$ cat src/rtl/fifo_burst_reader_pkg.sv
// Shared types and defaults for the FIFO burst reader.
// Read-domain consumer of the async FIFO.
package definitions;

  localparam int RD_DSIZE = 8;
  localparam int RD_LSIZE = 8;

  typedef enum logic [1:0] {
    IDLE  = 2'd0,
    XFER  = 2'd1,
    DRAIN = 2'd2,
    DONE  = 2'd3
  } rd_state_t;

endpackage

$ cat src/rtl/fifo_burst_reader_if.sv
// FIFO read port plus outgoing valid/ready stream.
// master = reader side, slave = FIFO/sink side.
interface fifo_burst_reader_if
  import definitions::*;
#(
  parameter int DSIZE = RD_DSIZE
);

  logic [DSIZE-1:0] rdata;
  logic             rempty;
  logic             rinc;
  logic [DSIZE-1:0] dout;
  logic             dout_valid;
  logic             dout_ready;
  logic             dout_last;

  modport master (
    input  rdata,
    input  rempty,
    output rinc,
    output dout,
    output dout_valid,
    input  dout_ready,
    output dout_last
  );

  modport slave (
    output rdata,
    output rempty,
    input  rinc,
    input  dout,
    input  dout_valid,
    output dout_ready,
    input  dout_last
  );

endinterface

$ cat src/rtl/fifo_burst_reader_rd_out_reg.sv
// One-entry output holding register for the stream.
// free tells the reader a new word may be loaded.
module rd_out_reg
  import definitions::*;
#(
  parameter int DSIZE = RD_DSIZE
) (
  input  logic             clk,
  input  logic             rst_n,
  input  logic             load,
  input  logic [DSIZE-1:0] din,
  input  logic             last_in,
  input  logic             ready,
  output logic [DSIZE-1:0] dout,
  output logic             valid,
  output logic             last,
  output logic             free
);

  assign free = !valid || ready;

  // Load a word, or retire the held one on handshake.
  always_ff @(posedge clk or negedge rst_n) begin
    if (!rst_n) begin
      dout  <= '0;
      valid <= 1'b0;
      last  <= 1'b0;
    end else if (load) begin
      dout  <= din;
      valid <= 1'b1;
      last  <= last_in;
    end else if (ready) begin
      valid <= 1'b0;
      last  <= 1'b0;
    end
  end

endmodule

$ cat src/rtl/fifo_burst_reader.sv
// Burst reader: pops len words from the FIFO
// onto a registered valid/ready stream.
module fifo_burst_reader
  import definitions::*;
#(
  parameter int DSIZE = RD_DSIZE,
  parameter int LSIZE = RD_LSIZE
) (
  input  logic             rclk,
  input  logic             rrst_n,
  input  logic             start,
  input  logic [LSIZE-1:0] len,
  input  logic             abort,
  fifo_burst_reader_if.master bus,
  output logic             busy,
  output logic             done,
  output logic [LSIZE-1:0] xfer_cnt
);

  rd_state_t        state;
  rd_state_t        state_n;
  logic [LSIZE-1:0] remaining;
  logic             pop;
  logic             free;
  logic             is_last;
  logic             accept;

  assign is_last = (remaining == LSIZE'(1));
  assign accept  = (state == IDLE) && start
                && (len != '0);
  assign pop = (state == XFER) && !bus.rempty
            && (remaining != '0) && free
            && !abort;
  assign bus.rinc = pop;

  rd_out_reg #(
    .DSIZE(DSIZE)
  ) u_out (
    .clk    (rclk),
    .rst_n  (rrst_n),
    .load   (pop),
    .din    (bus.rdata),
    .last_in(is_last),
    .ready  (bus.dout_ready),
    .dout   (bus.dout),
    .valid  (bus.dout_valid),
    .last   (bus.dout_last),
    .free   (free)
  );

  // State register.
  always_ff @(posedge rclk or negedge rrst_n) begin
    if (!rrst_n) begin
      state <= IDLE;
    end else begin
      state <= state_n;
    end
  end

  // Next-state and status outputs.
  always_comb begin
    state_n = state;
    busy    = (state != IDLE);
    done    = (state == DONE);
    unique case (state)
      IDLE: begin
        if (accept) state_n = XFER;
      end
      XFER: begin
        if (abort) state_n = DRAIN;
        else if (pop && is_last) state_n = DRAIN;
      end
      DRAIN: begin
        if (!bus.dout_valid || bus.dout_ready)
          state_n = DONE;
      end
      DONE: begin
        state_n = IDLE;
      end
      default: state_n = IDLE;
    endcase
  end

  // Words left to pop and words popped so far.
  always_ff @(posedge rclk or negedge rrst_n) begin
    if (!rrst_n) begin
      remaining <= '0;
      xfer_cnt  <= '0;
    end else if (accept) begin
      remaining <= len;
      xfer_cnt  <= '0;
    end else if (state == XFER && abort) begin
      remaining <= '0;
    end else if (pop) begin
      remaining <= remaining - LSIZE'(1);
      xfer_cnt  <= xfer_cnt + LSIZE'(1);
    end
  end

endmodule

$ cat src/flat_wrapper.sv
// flat-port wrapper written by rule: the top's interface ports become plain ports
module fifo_burst_reader_flat import definitions::*;
#(
  parameter int DSIZE = RD_DSIZE,
  parameter int LSIZE = RD_LSIZE
)
  (rclk, rrst_n, start, len, abort, busy, done, xfer_cnt, bus_rdata, bus_rempty, bus_rinc, bus_dout, bus_dout_valid, bus_dout_ready, bus_dout_last);
  fifo_burst_reader_if #(.DSIZE(DSIZE)) bus_i ();
  input  logic rclk;
  input  logic rrst_n;
  input  logic start;
  input  logic [LSIZE-1:0] len;
  input  logic abort;
  output logic busy;
  output logic done;
  output logic [LSIZE-1:0] xfer_cnt;
  input wire logic [$bits(bus_i.rdata)-1:0] bus_rdata;
  input wire logic [$bits(bus_i.rempty)-1:0] bus_rempty;
  output wire logic [$bits(bus_i.rinc)-1:0] bus_rinc;
  output wire logic [$bits(bus_i.dout)-1:0] bus_dout;
  output wire logic [$bits(bus_i.dout_valid)-1:0] bus_dout_valid;
  input wire logic [$bits(bus_i.dout_ready)-1:0] bus_dout_ready;
  output wire logic [$bits(bus_i.dout_last)-1:0] bus_dout_last;
  assign bus_i.rdata = bus_rdata;
  assign bus_i.rempty = bus_rempty;
  assign bus_rinc = bus_i.rinc;
  assign bus_dout = bus_i.dout;
  assign bus_dout_valid = bus_i.dout_valid;
  assign bus_i.dout_ready = bus_dout_ready;
  assign bus_dout_last = bus_i.dout_last;
  fifo_burst_reader #(.DSIZE(DSIZE), .LSIZE(LSIZE)) u_core (.rclk(rclk), .rrst_n(rrst_n), .start(start), .len(len), .abort(abort), .bus(bus_i), .busy(busy), .done(done), .xfer_cnt(xfer_cnt));
endmodule
$ cat config.mk
export PLATFORM = asap7
export DESIGN_NAME = fifo_burst_reader_flat
export DESIGN_NICKNAME = d
export VERILOG_FILES = /design/src/rtl/fifo_burst_reader_pkg.sv /design/src/rtl/fifo_burst_reader_if.sv /design/src/rtl/fifo_burst_reader_rd_out_reg.sv /design/src/rtl/fifo_burst_reader.sv /design/src/flat_wrapper.sv
export SDC_FILE = /design/constraint.sdc
export NUM_CORES = 1
export LEC_CHECK = 0
export BUFFER_PORTS_ARGS = -buffer_cell BUFx2_ASAP7_75t_R
export CAP_MARGIN = 20
export CELL_PAD_IN_SITES_DETAIL_PLACEMENT = 1
export CELL_PAD_IN_SITES_GLOBAL_PLACEMENT = 2
export CORE_ASPECT_RATIO = 0.6
export CORE_MARGIN = 1.5
export CORE_UTILIZATION = 37
export CORNER = TC
export CTS_CLUSTER_DIAMETER = 5
export DETAILED_ROUTE_END_ITERATION = 10
export HOLD_SLACK_MARGIN = 12.0
export PLACE_DENSITY = 0.87
export SYNTH_ARGS = -nofsm -noshare
export SYNTH_HDL_FRONTEND = slang
export SYNTH_SLANG_ARGS = --single-unit
$ cat constraint.sdc
# times in ps, capacitances in fF
create_clock -name rclk -period 480 [get_ports rclk]
set_clock_uncertainty 5 [all_clocks]
set_input_delay 72 -clock rclk [delete_from_list [all_inputs] [get_ports rclk]]
set_output_delay 72 -clock rclk [all_outputs]
set_load 0.5 [all_outputs]
==> results of run 1 <==
==> area by class of cell <==
| class | count | area (sq um) | area share, % |
|---|---|---|---|
| sequential | 28 | 10.61 | 37.31 |
| timing repair buffer | 42 | 3.062 | 10.76 |
| tap | 44 | 1.283 | 4.511 |
| inverter | 32 | 1.414 | 4.972 |
| multi-input combinational | 102 | 10.45 | 36.75 |
| clock buffer | 4 | 0.3937 | 1.384 |
| tie | 28 | 1.225 | 4.305 |
==> power breakdown <==
part           switching [uW]  leakage, uW  internal [uW]
combinational            65.1       0.0146           73.0
sequential               22.4      0.00444           89.3
clock                    20.8     0.000443           13.5
==> layer usage <==
metal	GRT usage, %	routed length, um	vias up	share of wire [%]
M4	2.342	51	28	9.9
M7	0	0	-	0
M5	1.598	26	0	5.0
M1	-	-	681	-
M3	9.785	221	111	43
M6	0	0	0	0
M2	12.55	217	972	42
==> layout by cell type (no fill, tap or decap) <==
master       instances
OAI21x1              5
AND4x1               7
OR2x2                1
AO21x1              16
AND2x2              17
OA211x2              3
NOR2x1               5
AOI22x1              1
TIEHIx1             28
NAND2x1              5
AO221x1              2
OR4x1                2
OR3x1                6
INVx2                1
OA21x2               3
BUFx2               45
AO21x2               1
OR4x2                1
OR2x4                2
XNOR2x2              3
OA22x2               1
AOI21x1              4
AO32x1               2
BUFx8                1
AND3x1               6
OR5x1                4
OA222x2              2
AND3x2               1
INVx1               31
DFFASRHQNx1         28
AO22x1               2
==> how the worst max path moves through the flow <==
stage                        startpoint       end
floorplan           u_core.remaining[0]  bus_rinc
global placement         bus_dout_ready  bus_rinc
detailed placement       bus_dout_ready  bus_rinc
CTS                     u_core.state[1]  bus_rinc
global route            u_core.state[1]  bus_rinc
finish                  u_core.state[1]  bus_rinc
==> through the flow <==
stage                     instances  setup WS (ps)  power [uW]
after floorplan                 194          186.6       219.1
final                           280          61.74       284.2
after global placement          276          112.3       252.4
after CTS                       280          60.53       285.7
after global routing            280          45.35       297.4
after detailed placement        276          110.8       252.7
==> registers in the layout (all words and copies together) (netlist names) <==
| register | count |
|---|---|
| u_core.remaining | 8 |
| u_core.u_out.dout | 8 |
| u_core.xfer_cnt | 8 |
| u_core.state | 2 |
| u_core.u_out.last | 1 |
| u_core.u_out.valid | 1 |
==> worst max-delay path: stages (launching register included) <==
cell and delay, ps:
DFFASRHQNx1 87, INVx1 18, OR5x1 69, OR2x4 58, INVx2 27, BUFx2 25
==> cell families after synthesis <==
kind of cell    synth area share (%)
compound gates                 20.24
other cells                   0.1910
simple gates                   23.30
xor+xnor                       2.101
flops                          46.34
buf+inv                        7.829
==> results.txt, run 1 <==
----------------------------------------------------
[Finish]
  Fill cells ... 435
  Fraction of layout cells with a size suffix above 1 ... between 30% and 40%
  Layout overhead on the synthesized area ... 24.19%
  Post-route standard cell area excluding fillers ... ~28 sq um
  Antenna cells ... 0
  Number of nets in the layout ... 259
  Utilization of the core after routing ... 47.42%

[Synthesis]
  Largest cells by area after synthesis ... DFFASRHQNx1 (46%), AND2x2 (6.5%), AO21x1 (6.1%)
  Part of the Yosys area used for sequential elements ... a little under half
  Area share of the largest cell type after synthesis ... 46.34%
  Most instantiated flip-flop cell in the synthesis netlist ... DFFASRHQNx1
  Mapped Avg Cell Area ... ~0.14 sq um
  Most frequent cell after synthesis ... INVx1
  Number of distinct library cells after synthesis ... 32
  Proportion of register bits with asynchronous set or reset after synthesis ... between 90% and 100%
  Ranking of synthesized cells by instance count ... INVx1 (31), DFFASRHQNx1 (28), AND2x2 (17), AO21x1 (16), AND4x1 (7)
  Gate Count Post-Synth ... about 170
  Synth warnings ... 1
  Cell accounting for the most synthesized area ... DFFASRHQNx1
  Area of the mapped netlist ... about 23 sq um
  Seq cells post-synth ... 28

[Worst setup path]
  CP arrival ... 341 ps
  Startpoint type of the worst setup path ... flop
  Setup slack, reg-to-reg ... 144 ps
  Nature of the critical path endpoint ... output pin
  Highest fanout seen on the critical path ... 15
  Critical path class ... reg2out
  Launch point of the worst reg-to-reg path ... u_core.state[1]
  Worst flop-to-flop path endpoint ... u_core.xfer_cnt[7]
  Worst path required time ... between 400 and 500 ps
  R2R cell count ... 6

[STA]
  Total negative setup slack ... 0 ps
  Slew at the pin with the worst max-slew slack ... approximately 130 ps
  Fmax achieved ... between 2000 and 2500 MHz
  Final hold violation count ... 0
  Setup repair after global routing missed its margin ... false
  Final count of negative-setup-slack endpoints ... 0
  Worst Hold Margin ... about 25 ps
  Final-report max-slew violation count ... 0
  Final period util ... ~87%
  Relative max-transition margin ... between 60% and 70%
  Post-route minimum period ... 418.3 ps

[Detailed routing]
  Total via count after detailed routing ... between 1500 and 2000
  Total Wirelength ... 517 um
  Mean routed wirelength per cell ... ~1.8 um
  Initial drt markers ... 36
  Antenna-violating nets left ... 0
  Post-route DRC ... 0
  Avg Vias per Cell ... approximately 6.4
  First-pass iteration count of the detailed router ... 4

[Clock network]
  Clock tree sinks ... 28
  Num CTS Buffers ... 3
  Post-CTS Hold Fix Bufs ... 0
  Max H-tree Level ... 1
  Clock tree from TritonCTS ... done
  CTS max path bufs ... 2
  Clock root buffer ... BUFx2
  Number of setup buffers added after CTS ... 0
  CTS resizes ... 0
  Clock edge transition at the registers on the reported setup and hold paths ... 48 ps
  Source-to-sink clock delay at the later pin of the worst-skew pair ... roughly 54 ps

[Outcome]
  Outcome ... complete, no violations

[Global route]
  Global-route total usage across every layer ... between 5 and 6%
  Global-route wire length before repair ... roughly 830 um
  Largest net degree at the start of global routing ... 29
  Vias in the first global route ... around 1700
  GRT overflow ... 0

[Power]
  Power Dens Cells ... roughly 10000 nW/um^2
  Static Leak ... between 0.015 and 0.02 uW
  Worst IR Drop VDD ... ~0.0042 V

[Floorplanning]
  Floorplan Core Area ... 59.98 sq um
  Row count ... 22
  Effective utilization at floorplan ... about two fifths
  Die height ... 9.094 um
  Total I/O pin count ... between 40 and 50
  Die width ... between 10 and 15 um
  Overall die area ... approximately 120 sq um

[Placed design]
  Instance area at placement ... between 20 and 30 sq um
  Number of I/O port buffers ... 42
  HPWL reported at the end of detailed placement ... between 400 and 500 um
  Final RePlAce weighted congestion ... around 0.51

[Worst hold path]
  Hold/Removal Path Class ... in2async

[Flow run]
  Count of maximum capacitance violations ... 0

----------------------------------------------------
Power figures use the tool's default switching activity.
==> run 2: changes to the inputs <==
==> constraint.sdc (replaced) <==
# times in ps, capacitances in fF
create_clock -name rclk -period 480 [get_ports rclk]
set_clock_uncertainty 5 [all_clocks]
set_input_delay 96 -clock rclk [delete_from_list [all_inputs] [get_ports rclk]]
set_output_delay 96 -clock rclk [all_outputs]
set_load 0.5 [all_outputs]
==> run 2 against run 1 <==
Against the previous run: combinational power is essentially flat; maximum frequency shrank 2.1%; clock-buffer cell count shrank 1; routed wire length grew 3.5%; first-iteration DRC count grew 5.6%; via count grew 0.11%; clock power shrank 15%; highest routed layer unchanged.
==> results.txt, run 2 (same netlist as run 1, synthesis figures left out) <==
----------------------------------------------------
[Finish]
  Number of nets in the layout ... between 200 and 300
  Fraction of layout cells with a size suffix above 1 ... roughly a third
  Commonest cells after routing, fill and taps aside ... BUFx2 (45), INVx1 (31), DFFASRHQNx1 (28), TIEHIx1 (28), AND2x2 (17)
  Storage element area ... ~11 sq um
  Layout overhead on the synthesized area ... 24.51%
  Fill cells ... 452
  Commonest non-fill, non-tap cell in the layout ... BUFx2
  Antenna cells ... 0
  Combined area of the multi-input logic cells ... between 10 and 15 sq um
  Largest registers in the final layout ... u_core.remaining x8, u_core.u_out.dout x8, u_core.xfer_cnt x8

[Worst setup path]
  Highest fanout seen on the critical path ... 15
  Critical path class ... reg2out
  R2R cell count ... 6
  Worst path cell trace ... AND4x1, AND2x2, OR2x4, INVx2, BUFx2
  Setup slack, reg-to-reg ... between 150 and 200 ps
  Worst path required time ... roughly 380 ps
  Crit path to ... bus_rinc
  Worst flop-to-flop path endpoint ... u_core.remaining[6]
  Nature of the critical path endpoint ... output pin
  Startpoint type of the worst setup path ... flop
  Launch point of the worst reg-to-reg path ... u_core.state[1]
  Start point of the critical path ... u_core.remaining[0]
  CP arrival ... approximately 330 ps
  Largest stage delay, worst path ... around 90 ps
  Highest-delay cell along the critical path ... DFFASRHQNx1

[Detailed routing]
  Antenna-violating nets left ... 0
  Mean routed wirelength per cell ... 1.897 um
  Post-route DRC ... 0
  Initial drt markers ... 38
  Total Wirelength ... 535 um
  Avg Vias per Cell ... 6.362
  Total via count after detailed routing ... 1794
  First-pass iteration count of the detailed router ... 4

[STA]
  Final period util ... 88.98%
  Post-route minimum period ... between 400 and 500 ps
  Total negative setup slack ... 0 ps
  Relative max-transition margin ... around 59%
  Fmax achieved ... around 2300 MHz
  Final count of negative-setup-slack endpoints ... 0
  Final-report max-slew violation count ... 0
  Final hold violation count ... 0
  Worst Hold Margin ... 47.33 ps
  Slew at the pin with the worst max-slew slack ... about 130 ps
  Setup repair after global routing missed its margin ... false

[Power]
  Design internal power ... roughly 170 uW
  Net Switching ... about 110 uW
  Power Dens Cells ... around 10000 nW/um^2
  Worst IR Drop VDD ... between 0.004 and 0.005 V
  Sequential group share of total power ... 39.6%
  Sw Ratio ... between 30% and 40%
  Clk pwr share ... 10.4%
  Share of power burned in combinational logic ... roughly 50%
  Static Leak ... between 0.015 and 0.02 uW
  Design Power ... between 200 and 300 uW

[Global route]
  Largest net degree at the start of global routing ... 29
  Global-route wire length before repair ... 835 um
  Vias in the first global route ... between 1500 and 2000
  Global-route total usage across every layer ... 5.401%
  GRT overflow ... 0

[Clock network]
  Clock tree sinks ... 28
  Max H-tree Level ... 1
  Post-CTS Hold Fix Bufs ... 0
  CTS max path bufs ... 2
  CTS resizes ... 0
  Source-to-sink clock delay at the later pin of the worst-skew pair ... ~53 ps
  Clock edge transition at the registers on the reported setup and hold paths ... 50 ps
  Clock root buffer ... BUFx2
  Num CTS Buffers ... 3
  Clock tree from TritonCTS ... done
  Number of setup buffers added after CTS ... 0

[Floorplanning]
  Floorplan Core Area ... about 60 sq um
  Row count ... 22
  Die height ... approximately 9.1 um
  Total I/O pin count ... 43
  Die width ... between 10 and 15 um
  Effective utilization at floorplan ... between 30% and 40%
  Overall die area ... between 100 and 150 sq um

[Worst hold path]
  Hold/Removal Path Class ... in2async

[Placed design]
  Final RePlAce weighted congestion ... 0.5055
  HPWL reported at the end of detailed placement ... 424 um
  Number of I/O port buffers ... 42

[Flow run]
  Count of maximum capacitance violations ... 0

[Outcome]
  Outcome ... complete, no violations

----------------------------------------------------
[run 2: cell count changes in the layout (fill, tap and decap cells not counted), sizes merged]
cell	previous run	this run
BUF	46	47
INV	32	33
[run 2: cell type report]
cell class	count	share of cell area [%]
flip-flops and latches	28	37.22
multi-input cells	102	36.66
repair buffers	44	11.35
inverters	32	4.959
well taps	44	4.499
tie cells	28	4.294
clock buffers	3	0.7669
clock inverters	1	0.2556
[run 2: through the flow]
step | utilization [%] | cell area [sq um] | setup slack [ps] | std cells
6_report | 47.55 | 28.52 | 52.89 | 282
5_1_grt | 47.55 | 28.52 | 40.49 | 282
4_1_cts | 47.55 | 28.52 | 53.33 | 282
3_5_place_dp | 47.06 | 28.23 | 101.3 | 278
3_3_place_gp | 47.06 | 28.23 | 102.9 | 278
2_1_floorplan | - | 24.09 | 148.7 | 194
[run 2: worst min path at each step]
| stage | start | endpoint | slack (ps) | depth (start not counted) |
|---|---|---|---|---|
| 2_1_floorplan | u_core.remaining[4] | u_core.remaining[4] | 62 | 1 |
| 3_3_place_gp | u_core.u_out.dout[6] | u_core.u_out.dout[6] | 66 | 2 |
| 3_5_place_dp | u_core.u_out.dout[2] | u_core.u_out.dout[2] | 65 | 2 |
| 4_1_cts | len[7] | u_core.remaining[7] | 49 | 2 |
| 5_1_grt | len[7] | u_core.remaining[7] | 48 | 2 |
| 6_report | rrst_n | u_core.u_out.last | 47 | 1 |
[run 2: worst max-delay path: cells and delay by family (launching register included)]
family | cells | cell delay (ps)
buffers and inverters | 2 | 49
flip-flops | 1 | 91
AND/OR/NAND/NOR | 3 | 129
[run 2: power groups by stage]
stage / Clock, uW / Combinational (uW) / Sequential, uW
final: 29.3 / 141 / 111
after global routing: 31.4 / 149 / 113
after CTS: 29.7 / 142 / 111
after detailed placement: 0 / 142 / 114
after global placement: 0 / 140 / 113
after floorplan: 0 / 109 / 110
[run 2: routing by layer]
layer  track usage [%]  up-vias  wire length, um
M7                   0        -                0
M6                   0        0                0
M5               1.452        0               25
M4               2.570       28               46
M3               9.919       98              233
M2               12.39      983              230
M1                   -      685                -
